[config.mk]
export PLATFORM = ihp-sg13g2
export DESIGN_NAME = output_port_arbiter
export DESIGN_NICKNAME = d
export VERILOG_FILES = /design/src/rtl/output_port_arbiter_pkg.sv /design/src/rtl/output_port_arbiter_rr_priority_pick.sv /design/src/rtl/output_port_arbiter.sv
export SDC_FILE = /design/constraint.sdc
export NUM_CORES = 1
export LEC_CHECK = 0
export BUFFER_PORTS_ARGS = -buffer_cell sg13g2_buf_2
export CAP_MARGIN = 40
export CORE_MARGIN = 22
export CORE_UTILIZATION = 25
export DETAILED_ROUTE_END_ITERATION = 8
export PLACE_DENSITY_LB_ADDON = 0.2
export SLEW_MARGIN = 25
export SYNTH_ARGS = -nofsm -noshare
export SYNTH_HDL_FRONTEND = slang
export SYNTH_SLANG_ARGS = --single-unit
[constraint.sdc]
create_clock -name clk -period 1.68 [get_ports clk]
set_input_delay 0.336 -clock clk [delete_from_list [all_inputs] [get_ports clk]]
set_output_delay 0.336 -clock clk [all_outputs]
set_load 0.02 [all_outputs]
[src/rtl/output_port_arbiter_pkg.sv]
// output_port_arbiter_pkg: shared router constants and arbiter state encoding
package output_port_arbiter_pkg;
  localparam int NUM_PORTS = 5;
  localparam logic [2:0] LOCAL = 3'd0;
  localparam logic [2:0] N = 3'd1;
  localparam logic [2:0] E = 3'd2;
  localparam logic [2:0] S = 3'd3;
  localparam logic [2:0] W = 3'd4;
  typedef enum logic {IDLE = 1'b0, LOCKED = 1'b1} arb_state_t;
  function automatic logic [2:0] next_port(input logic [2:0] p);
    return p >= 3'd4 ? 3'd0 : p + 3'd1;
  endfunction
endpackage

[src/rtl/output_port_arbiter_rr_priority_pick.sv]
// rr_priority_pick: first requester at or after ptr, scanning upward modulo 5
module rr_priority_pick
  import output_port_arbiter_pkg::*;
(
  input  logic [4:0] req,
  input  logic [2:0] ptr,
  output logic [4:0] pick,
  output logic [2:0] index
);
  logic [2:0] p;
  logic [2:0] c;
  // scan from the far end back toward ptr so the nearest requester wins last
  always_comb begin
    p = ptr > 3'd4 ? 3'd0 : ptr;
    index = '0;
    c = '0;
    for (int k = NUM_PORTS - 1; k >= 0; k--) begin
      c = 3'((int'(p) + k) % NUM_PORTS);
      if (req[c]) index = c;
    end
    pick = |req ? 5'd1 << index : 5'd0;
  end
endmodule

[src/rtl/output_port_arbiter.sv]
// output_port_arbiter: round-robin wormhole arbiter holding one output port per packet
module output_port_arbiter
  import output_port_arbiter_pkg::*;
#(
  parameter int NUM_IN = 5,
  parameter int PORT_ID = 1,
  parameter int CNT_W = 16
) (
  input  logic              clk,
  input  logic              rst,
  input  logic [NUM_IN-1:0] req,
  input  logic [NUM_IN-1:0] flit_valid,
  input  logic [NUM_IN-1:0] flit_tail,
  input  logic              out_ready,
  output logic [NUM_IN-1:0] gnt,
  output logic              gnt_valid,
  output logic [2:0]        owner,
  output logic              xfer,
  output logic [CNT_W-1:0]  pkt_count
);
  if (NUM_IN != NUM_PORTS || PORT_ID < 0 || PORT_ID >= NUM_PORTS) begin : g_bad_cfg
    $error("output_port_arbiter: NUM_IN must be 5 and PORT_ID in 0..4");
  end
  arb_state_t state, state_nxt;
  logic [4:0] gnt_nxt, pick;
  logic [2:0] owner_nxt, rr_ptr, ptr_nxt, pick_idx;
  logic [CNT_W-1:0] cnt_nxt;
  logic tail_xfer;
  rr_priority_pick u_pick (.req(req), .ptr(rr_ptr), .pick(pick), .index(pick_idx));
  // state register; reset drops any lock at once
  always_ff @(posedge clk or negedge rst) begin
    if (!rst) begin
      state <= IDLE;
      gnt <= '0;
      owner <= '0;
      rr_ptr <= '0;
      pkt_count <= '0;
    end else begin
      state <= state_nxt;
      gnt <= gnt_nxt;
      owner <= owner_nxt;
      rr_ptr <= ptr_nxt;
      pkt_count <= cnt_nxt;
    end
  end
  // next state: grant from idle, release after the tail flit crosses
  always_comb begin
    state_nxt = state;
    gnt_nxt = gnt;
    owner_nxt = owner;
    ptr_nxt = rr_ptr;
    cnt_nxt = pkt_count;
    if (state == IDLE && |req) begin
      state_nxt = LOCKED;
      gnt_nxt = pick;
      owner_nxt = pick_idx;
    end else if (tail_xfer) begin
      state_nxt = IDLE;
      gnt_nxt = '0;
      owner_nxt = '0;
      ptr_nxt = next_port(owner);
      cnt_nxt = pkt_count + 1'b1;
    end
  end
  // outputs: a flit moves only while locked, owner has data and downstream has room
  always_comb begin
    xfer = state == LOCKED && owner <= 3'd4 && flit_valid[owner] && out_ready;
    tail_xfer = xfer && flit_tail[owner];
    gnt_valid = |gnt;
  end
endmodule

==> After elaboration in Yosys (flattened, before gate mapping) <==
Cells that the tools add are included.
{ "totals": {"reg_bits": 28, "elab_cells": 65} }
{ "op_classes": {"addsub": 6, "div_mod_pow": 5, "order_cmp": 9, "shifts": 1, "muxes": 28, "n_bitwise": 2, "reduce_logical": 9} }
{ "ops": {"columns": ["operator", "n"], "rows": [
  ["$mod 32x4->32 const B", 4],
  ["$mod 4x4->32 const B", 1],
  ["$mux 3", 9],
  ["$lt 3x4->1 const B", 6],
  ["$bmux 1 s3", 7],
  ["$add 16x1->16 const B", 1],
  ["$mux 5", 3],
  ["$reduce_or 5->1", 2],
  ["$mux 1", 9],
  ["$add 3x2->4 const B", 2],
  ["$logic_and 1x1->1", 5],
  ["$shl 1x3->5 const A", 1],
  ["$add 3x1->4 const B", 1],
  ["$add 3x3->4 const B", 1],
  ["$add 3x1->3 const B", 1],
  ["$ge 3x3->1 const B", 1],
  ["$gt 3x3->1 const B", 1],
  ["$le 3x3->1 const B", 1],
  ["$not 1->1", 2],
  ["$reduce_and 2->1", 1],
  ["$reduce_bool 2->1", 1]
]} }

==> Depth between registers and ports, before layout <==
Gate-level depths: netlist (run 1).
{ "depth": {"word_depth": 14, "depth_mapped": 9, "depth_no_buf": 7} }

==> By module <==
A second synthesis (run 1) with hierarchy kept.
{ "unflattened": {"cells_unflattened": 240, "hier_area_um2": 3550.5} }
{ "by_module_without_submodules": {"columns": ["module", "instances", "cells_each", "area_each_um2", "seq_area_each_um2"], "rows": [
  ["output_port_arbiter", 1, 128, 2429.4, 1371.7],
  ["rr_priority_pick", 1, 112, 1121.1, 0.0]
]} }

==> Least setup slack after synthesis (run 1) <==
No wires, ideal clock.
{ "synth_path": {"kind": "reg2reg", "start": "register owner[1]", "end": "register pkt_count[11]", "arrival_ps": 1318, "setup_slack_ps": 238, "path_stages_with_launch": 9, "path_cell_list": "dfrbpq_1 -> buf_4 -> mux4_1 -> nand2b_1 -> a21oi_2 -> nand2_2 -> nor4_2 -> nand4_1 -> xnor2_1"} }
{ "synth_between": {"elab_chain_cells": 6, "elab_cells_between_ends": 10, "cone_classes": "order compare (1); mux (4); reduce/logical (5)"} }
{ "synth_lines": {"columns": ["item", "line_no", "rtl"], "rows": [
  ["start, declared", "output_port_arbiter.sv:17", "output logic [2:0] owner,"],
  ["start signal, assigned", "output_port_arbiter.sv:41", "owner <= owner_nxt;"],
  ["$bmux 1 s3 / $le 3x3->1 (equally long branches)", "output_port_arbiter.sv:67", "xfer = state == LOCKED && owner <= 3'd4 && flit_valid[owner] && out_ready;"],
  ["$mux 1 (implied by the code) / $logic_and 1x1->1 (equally long branches)", "output_port_arbiter.sv:67", null],
  ["$logic_and 1x1->1 (*) (2 in a row)", "output_port_arbiter.sv:67", null],
  ["via xfer", "output_port_arbiter.sv:18", "output logic xfer,"],
  ["$logic_and 1x1->1 (*)", "output_port_arbiter.sv:68", "tail_xfer = xfer && flit_tail[owner];"],
  ["$reduce_and 2->1 (no source line) (*)", null, null],
  ["end signal, assigned", "output_port_arbiter.sv:43", "pkt_count <= cnt_nxt;"],
  ["end, declared", "output_port_arbiter.sv:19", "output logic [CNT_W-1:0] pkt_count"]
]} }
Mark *: on every way through the listed nets, which the timed path passes. The rest lies on a longest branch. The select of a mux whose other input is x is not followed.
A chain may end at the register's enable or synchronous reset.

==> Worst setup path in the final report (run 1) <==
{ "layout_path": {"start": "register owner[1]", "end": "register pkt_count[15]"} }
{ "layout_between": {"elab_chain_cells": 6, "elab_cells_between_ends": 10, "cone_classes": "order compare (1); mux (4); reduce/logical (5)"} }
{ "layout_lines": {"columns": ["item", "line_no"], "rows": [
  ["$bmux 1 s3 / $le 3x3->1 (equally long branches)", "output_port_arbiter.sv:67"],
  ["$mux 1 (implied by the code) / $logic_and 1x1->1 (equally long branches)", "output_port_arbiter.sv:67"],
  ["$logic_and 1x1->1 (2 in a row)", "output_port_arbiter.sv:67"],
  ["$logic_and 1x1->1 (*)", "output_port_arbiter.sv:68"],
  ["$reduce_and 2->1 (no source line) (*)", null]
]} }
Every way passes the cells marked *; elsewhere a longest branch is shown, timed or not. The select of a mux whose other input is x is not followed.

==> metrics.md, run 1 <==
| Metric | Value |
|---|---|
| Ys Warns | `1` |
| R2r worst-path depth | `7` |
| Crit path time final | `1470 ps` |
| Status | `complete, no violations` |
| Clock Root Buffer | `buf_4` |
| CP Launch Type | `flip-flop` |
| Post-synthesis xor/xnor area fraction | `under 10%` |
| Worst path slowest cell | `nor4_2` |
| Fin Setup TNS | `0 ps` |
| Hold path endpoint | `pkt_count[15]` |
| Period utilization | `87.7%` |
| Setup Buffers After CTS | `0` |
| Clk_skew | `4.00 ps` |
| Crit path DAT | `1550 ps` |
| Hpwl dp | `5.66 mm` |
| DRT Pass-1 Iters | `4` |
| Iteration-0 DRC Markers | `84` |
| Seq/Total Area, Yosys | `41.9%` |
| Core region area | `12300 sq um` |
| Critical R2R Launch | `owner[1]` |
| Peak supply drop | `9.56 mV` |
| Worst path cell trace | `mux4_1 > nand2b_1 > a21oi_2 > nand2_2 > nor4_2 > nand4_1 > xnor2_1` |
| Multiplexer share of the synthesized area | `under 10%` |
| Max incr delay on CP | `260 ps` |
| Post-CTS resize count | `0` |
| Number of global-route vias before repair | `roughly 1700` |
| Final wirelength | `6.90 mm` |
| Io pins | `44` |
| Total CTS buffers | `5` |
| Min-delay src | `pkt_count[15]` |
| Crit path max fanout | `6` |
| GRT Resource Usage Total | `~3.9%` |
| Simple logic cell fraction of the synthesized area | `about 27%` |
| Pint | `1690 uW` |
| Slew headroom | `between 80% and 90%` |
| Overflow after GRT | `0` |
| WL/cell | `25.7 microns` |
| First-pass GRT wire length | `10.9 mm` |
| R2r endpoint | `pkt_count[15]` |
| Unrepaired setup endpoints after global routing | `false` |
| Share of layout cells above drive strength 1 | `20.1%` |
| Hold Fails Final Rpt | `0` |
| Initial antenna violation count | `0` |
| Min-Delay Path Class | `reg -> reg` |
| Placed cells | `about 260` |
| CTS tree | `built` |
| H-tree depth | `2` |
| Die Span Y | `156 microns` |
| Largest family of logic cells by synthesized area | `simple AND/OR/NAND/NOR gates` |
| Vias per cell | `between 6 and 7` |
| Syn_nets | `around 220` |
| Clk buf depth | `2` |
| Sw power | `about 870 uW` |
| Pre-CTS WS | `113 ps` |
| Drc violations | `0` |
| Initial core utilization | `about a quarter` |
| Post-Synthesis Cell Area | `3160 sq um` |
| DR vias | `approximately 1600` |
| Reg clk slew, reported paths | `approximately 50 ps` |
| Tap cells | `0` |
| Clock latency on the worst-skew pair | `roughly 190 ps` |
| Most common cell after layout, fill and taps aside | `buf_2` |
| Post-synth cell types | `33` |
| Clk sinks | `27` |
| Die X | `~160 microns` |
| IO Port Bufs | `between 40 and 50` |
| Die ar. | `24500 sq um` |
| Fin. max-slew vios | `0` |
| Clock share of power | `9.5%` |
| Leakage | `between 0.5 and 0.6 uW` |
| Non-filler cells, final | `268` |
| Primary FF master, synth | `dfrbpq_1` |
| Largest net degree at the start of global routing | `9` |
| GPL Wtd Cong | `0.501` |
| Syn Area/Cell | `15.4 sq um` |
| Synth-to-layout area growth | `17.2%` |
| Yosys reg bits | `27` |
| Critical path capture point type | `flip-flop` |
| Max-Cap Viols | `0` |
| Post-route ant nets | `0` |
| Gate Count Post-Synth | `205` |
| Final core utilization | `roughly 30%` |
| Hold_buf cts | `0` |
| Compound-gate portion of the synthesized area | `13.7%` |
| Switching Share | `about a third` |
| Crit Path Class | `reg -> reg` |
| WHS Path Cells | `1` |
| Nets@finish | `287` |
| Sequential power share | `a little under half` |
| Hold Slack | `about 280 ps` |
| # rows | `29` |
| Combinational power share | `43.7%` |
| Slew @ Worst Pin | `between 200 and 300 ps` |
| PD cells | `roughly 690 nW/um^2` |
| Max-fanout violation count | `0` |
| Max Fclk | `0.679 GHz` |
| # setup viols final | `0` |
| Crit path required time | `around 1800 ps` |
| Reg2reg setup slack | `a little over 200 ps` |
| Commonest cells after routing, fill and taps aside | `buf_2 (44), nand2_1 (28), dfrbpq_1 (27)` |
| Number of diodes | `0` |
| Slack of the critical path | `207 ps` |
[power by group through the flow]
stage / clock network, uW / logic [uW] / registers, uW
after floorplan: 0 / 765 / 1230
after global placement: 0 / 1140 / 1210
after detailed placement: 0 / 1130 / 1210
after CTS: 256 / 1140 / 1200
after global routing: 279 / 1250 / 1220
final: 244 / 1120 / 1200
[metal layers]
| layer | global-route usage, % | vias to the layer above | routed length (microns) |
|---|---|---|---|
| Metal5 | 0 | - | 0 |
| Metal4 | 0 | 0 | 120 |
| Metal3 | 5.80 | 19 | 2930 |
| Metal2 | 10.3 | 738 | 3850 |
| Metal1 | - | 859 | - |
[cell usage after synthesis, types with 6 or more instances]
library cell | number | area (sq um)
nand2_1 | 28 | 203
dfrbpq_1 | 27 | 1320
o21ai_1 | 16 | 145
xnor2_1 | 13 | 189
a22oi_1 | 10 | 108
inv_1 | 9 | 49.0
nor2b_1 | 9 | 81.6
a21oi_1 | 8 | 72.6
nand3_1 | 8 | 72.6
nor2_1 | 8 | 58.1
buf_1 | 7 | 50.8
nand4_1 | 7 | 76.2
a21o_1 | 6 | 76.2
nand3b_1 | 6 | 76.2
[area by class of cell]
class                           count  area (sq um)
Multi-Input combinational cell    158          1680
Clock inverter                      1          5.44
Sequential cell                    27          1320
Clock buffer                        5          72.6
Inverter                            9          49.0
Timing Repair Buffer               68           573
Fill cell                         849          8560
[critical path: cells and delay by family, from the launching register on]
kind             cells  cell delay (ps)
AND/OR/NAND/NOR      4              630
flip-flops           1              250
multiplexers         1              230
AO/OA/AOI/OAI        1              130
XOR/XNOR             1              110
[how the worst max path moves through the flow]
stage,start,end,slack [ps],cells after the start
2_1_floorplan,owner[1],pkt_count[11],240,8
3_3_place_gp,flit_valid[1],pkt_count[15],120,8
3_5_place_dp,flit_valid[1],pkt_count[15],110,8
4_1_cts,owner[1],pkt_count[15],180,7
5_1_grt,owner[1],pkt_count[15],40,7
6_report,owner[1],pkt_count[15],210,7
[cell families after synthesis]
group	Yosys count
AO/OA/AOI/OAI	42
XOR/XNOR	18
buffers and inverters	20
flip-flops	27
multiplexers	6
AND/OR/NAND/NOR	92
[flip-flops by register name, indices dropped and copies added, names as in the netlist]
signal     cells
owner          2
state          1
pkt_count     16
gnt            5
rr_ptr         3
[per-stage QoR]
stage	power (uW)	cell area (sq um)
finish	2560	3700
global route	2750	3700
CTS	2600	3700
detailed placement	2350	3620
global placement	2350	3620
floorplan	1990	3160
No activity file was read; power rests on OpenSTA's default activity.
==> run 2: changes to the inputs <==
--- a/config.mk
+++ b/config.mk
@@ -9,2 +9,3 @@
 export CAP_MARGIN = 40
+export CORE_ASPECT_RATIO = 1.75
 export CORE_MARGIN = 22
==> constraint.sdc (replaced) <==
create_clock -name clk -period 1.68 [get_ports clk]
set_input_delay 0.168 -clock clk [delete_from_list [all_inputs] [get_ports clk]]
set_output_delay 0.168 -clock clk [all_outputs]
set_load 0.02 [all_outputs]
==> run 2 against run 1 <==
  * Utilization fell by 0.31 points
  * Via count is 0.80% higher
  * Register-to-register slack got worse by 50 ps
  * Critical path depth grew 1
  * Sequential share of layout area fell by 0.19 points
  * Critical endpoint is now pkt_count[10]
  * Routed wire length grew 7.6%
  * Clock power rose by 50%
  * Combinational power is essentially flat
  * Non-clock buffer count shrank 4
  * Largest cell class unchanged
  * Largest power group unchanged
==> metrics.md, run 2 (synthesis gave the netlist of run 1 again) <==
| Metric | Value |
|---|---|
| Metal3 wire length | `2.93 mm (unchanged)` |
| Core region area | `12500 sq um (was 12300 sq um)` |
| Peak supply drop | `4.34 mV (was 9.56 mV)` |
| Io pins | `44 (unchanged)` |
| Wire length on Metal2 | `4.25 mm (was 3.85 mm)` |
| Hold Slack | `272 ps (was 280 ps)` |
| Crit Path Class | `reg -> reg (unchanged)` |
| Vias per cell | `6.17 (was 6.03)` |
| PD cells | `720 nW/um^2 (was 692 nW/um^2)` |
| Tap cells | `0 (unchanged)` |
| # setup viols final | `0 (unchanged)` |
| Min-Delay Path Class | `in -> async (was reg -> reg)` |
| Reg2reg setup slack | `160 ps (was 210 ps)` |
| Status | `complete, no violations (unchanged)` |
| Slew @ Worst Pin | `346 ps (was 259 ps)` |
| Synth-to-layout area growth | `17.9% (was 17.2%)` |
| CP Launch Type | `flip-flop (unchanged)` |
| Overflow after GRT | `0 (unchanged)` |
| Clk_skew | `1.43 ps (was 4.00 ps)` |
| R2r worst-path depth | `8 (was 7)` |
| Total CTS buffers | `5 (unchanged)` |
| Die Span Y | `193 microns (was 156 microns)` |
| Top Registers | `pkt_count (16), gnt (5), rr_ptr (3) (unchanged)` |
| # rows | `39 (was 29)` |
| GPL Wtd Cong | `0.504 (was 0.501)` |
| Cell type group with the largest total delay on the critical path | `simple AND/OR/NAND/NOR gates (unchanged)` |
| Initial antenna violation count | `0 (unchanged)` |
| Clock latency on the worst-skew pair | `140 ps (was 190 ps)` |
| Critical R2R Launch | `owner[1] (unchanged)` |
| Number of global-route vias before repair | `1633 (was 1725)` |
| Post-route ant nets | `0 (unchanged)` |
| Clock Root Buffer | `buf_8 (was buf_4)` |
| Hpwl dp | `6.16 mm (was 5.66 mm)` |
| Initial core utilization | `25.3% (was 25.8%)` |
| Fin. max-slew vios | `0 (unchanged)` |
| DR vias | `1629 (was 1616)` |
| Iteration-0 DRC Markers | `55 (was 84)` |
| Max incr delay on CP | `290 ps (was 260 ps)` |
| Die X | `129 microns (was 156 microns)` |
| Number of flip-flops under the largest register name | `16 (unchanged)` |
| Sw power | `894 uW (was 870 uW)` |
| Reg clk slew, reported paths | `30 ps (was 50 ps)` |
| First-pass GRT wire length | `11.1 mm (was 10.9 mm)` |
| CTS tree | `built (unchanged)` |
| IO Port Bufs | `43 (unchanged)` |
| Period utilization | `90.6% (was 87.7%)` |
| Clock share of power | `13.7% (was 9.5%)` |
| H-tree depth | `2 (unchanged)` |
| Largest net degree at the start of global routing | `9 (unchanged)` |
| Unrepaired setup endpoints after global routing | `false (unchanged)` |
| Crit path max fanout | `8 (was 6)` |
| Pint | `1780 uW (was 1690 uW)` |
| Nets@finish | `283 (was 287)` |
| Final wirelength | `7.42 mm (was 6.90 mm)` |
| Post-CTS resize count | `0 (unchanged)` |
| Most common cell after layout, fill and taps aside | `buf_2 (unchanged)` |
| Largest Register | `pkt_count (unchanged)` |
| Switching Share | `33.4% (was 34.0%)` |
| Drc violations | `0 (unchanged)` |
| Fin Setup TNS | `0 ps (unchanged)` |
| Hold Fails Final Rpt | `0 (unchanged)` |
| Max Fclk | `0.657 GHz (was 0.679 GHz)` |
| Crit path required time | `1700 ps (was 1760 ps)` |
| R2r endpoint | `pkt_count[10] (was pkt_count[15])` |
| GRT Resource Usage Total | `4.10% (was 3.90%)` |
| Crit path DAT | `1550 ps (about the same)` |
| Die ar. | `24800 sq um (was 24500 sq um)` |
| Share of layout cells above drive strength 1 | `21.2% (was 20.1%)` |
| CP bufs+invs | `1 (was 0)` |
| DR WL Metal4 | `247 microns (was 120 microns)` |
| Crit path time final | `1520 ps (was 1470 ps)` |
| Crit. Startpoint | `owner[1] (unchanged)` |
| Max-fanout violation count | `0 (unchanged)` |
| DRT Pass-1 Iters | `4 (unchanged)` |
| WL/cell | `28.1 microns (was 25.7 microns)` |
| Commonest cells after routing, fill and taps aside | `buf_2 (46), nand2_1 (28), dfrbpq_1 (27) (was buf_2 (44), nand2_1 (28), dfrbpq_1 (27))` |
| Combinational power share | `40.7% (was 43.7%)` |
| Critical path capture point type | `flip-flop (unchanged)` |
| Leakage | `0.557 uW (was 0.545 uW)` |
| Worst path slowest cell | `dfrbpq_1 (was nor4_2)` |
| Clk buf depth | `2 (unchanged)` |
| Worst path cell trace | `nor2b_1 > a22oi_1 > o21ai_1 > nand2_2 > nor4_2 > buf_2 > nand3_1 > xnor2_1 (was mux4_1 > nand2b_1 > a21oi_2 > nand2_2 > nor4_2 > nand4_1 > xnor2_1)` |
| Max-Cap Viols | `0 (unchanged)` |
| Number of diodes | `0 (unchanged)` |
| Slew headroom | `86.2% (was 89.7%)` |
| Clk sinks | `27 (unchanged)` |
| Sequential power share | `45.6% (was 46.8%)` |
-- run 2: cell count changes in the layout (fill, tap and decap cells not counted), sizes merged --
| cell | before | now |
|---|---|---|
| buf | 73 | 69 |
-- run 2: metrics by stage --
step                      total power [uW]  instance area, sq um  worst slack [ps]  utilization (%)  cells
after floorplan                       1990                  3160               238                -    205
after global placement                2340                  3570               141             28.7    255
after global routing                  2860                  3720              45.9             29.9    264
after CTS                             2710                  3700              74.0             29.7    261
final                                 2680                  3720               158             29.9    264
after detailed placement              2330                  3570              85.2             28.7    255
-- run 2: worst max path at each step --
stage                          to  cells after the start
floorplan           pkt_count[11]                      8
global placement    pkt_count[11]                      7
detailed placement  pkt_count[11]                      7
CTS                 pkt_count[11]                      7
global route        pkt_count[10]                      8
finish              pkt_count[10]                      8
-- run 2: layout make-up --
type,count,area (sq um)
multi-input cells,158,1680
clock buffers,5,118
flip-flops and latches,27,1320
fillers,866,8730
repair buffers,64,548
inverters,9,49.0
clock inverters,1,5.44
-- run 2: repair_timing --
| item | CTS | global route |
|---|---|---|
| hold buffers | 0 | 0 |
| endpoints found under the hold margin | 0 | 0 |
| endpoints found under the setup margin | 0 | 3 |
| setup buffers | 0 | 3 |
-- run 2: power groups by stage --
stage / Combinational (uW) / Sequential (uW) / Clock, uW
after floorplan: 765 / 1230 / 0
after global placement: 1110 / 1230 / 0
after detailed placement: 1100 / 1230 / 0
after CTS: 1110 / 1220 / 377
after global routing: 1220 / 1240 / 394
final: 1090 / 1220 / 367
-- run 2: worst reg2reg max path, stage by stage (launching register included) --
cell	delay (ps)
dfrbpq_1	290
nor2b_1	150
a22oi_1	70
o21ai_1	210
nand2_2	150
nor4_2	180
buf_2	150
nand3_1	100
xnor2_1	100
-- run 2: routing by layer --
| layer | vias up | part of all wire [%] | track usage (%) |
|---|---|---|---|
| Metal1 | 856 | - | - |
| Metal2 | 737 | 57 | 11.7 |
| Metal5 | - | 0 | 0 |
| Metal4 | 0 | 3.3 | 0 |
| Metal3 | 36 | 39 | 5.43 |
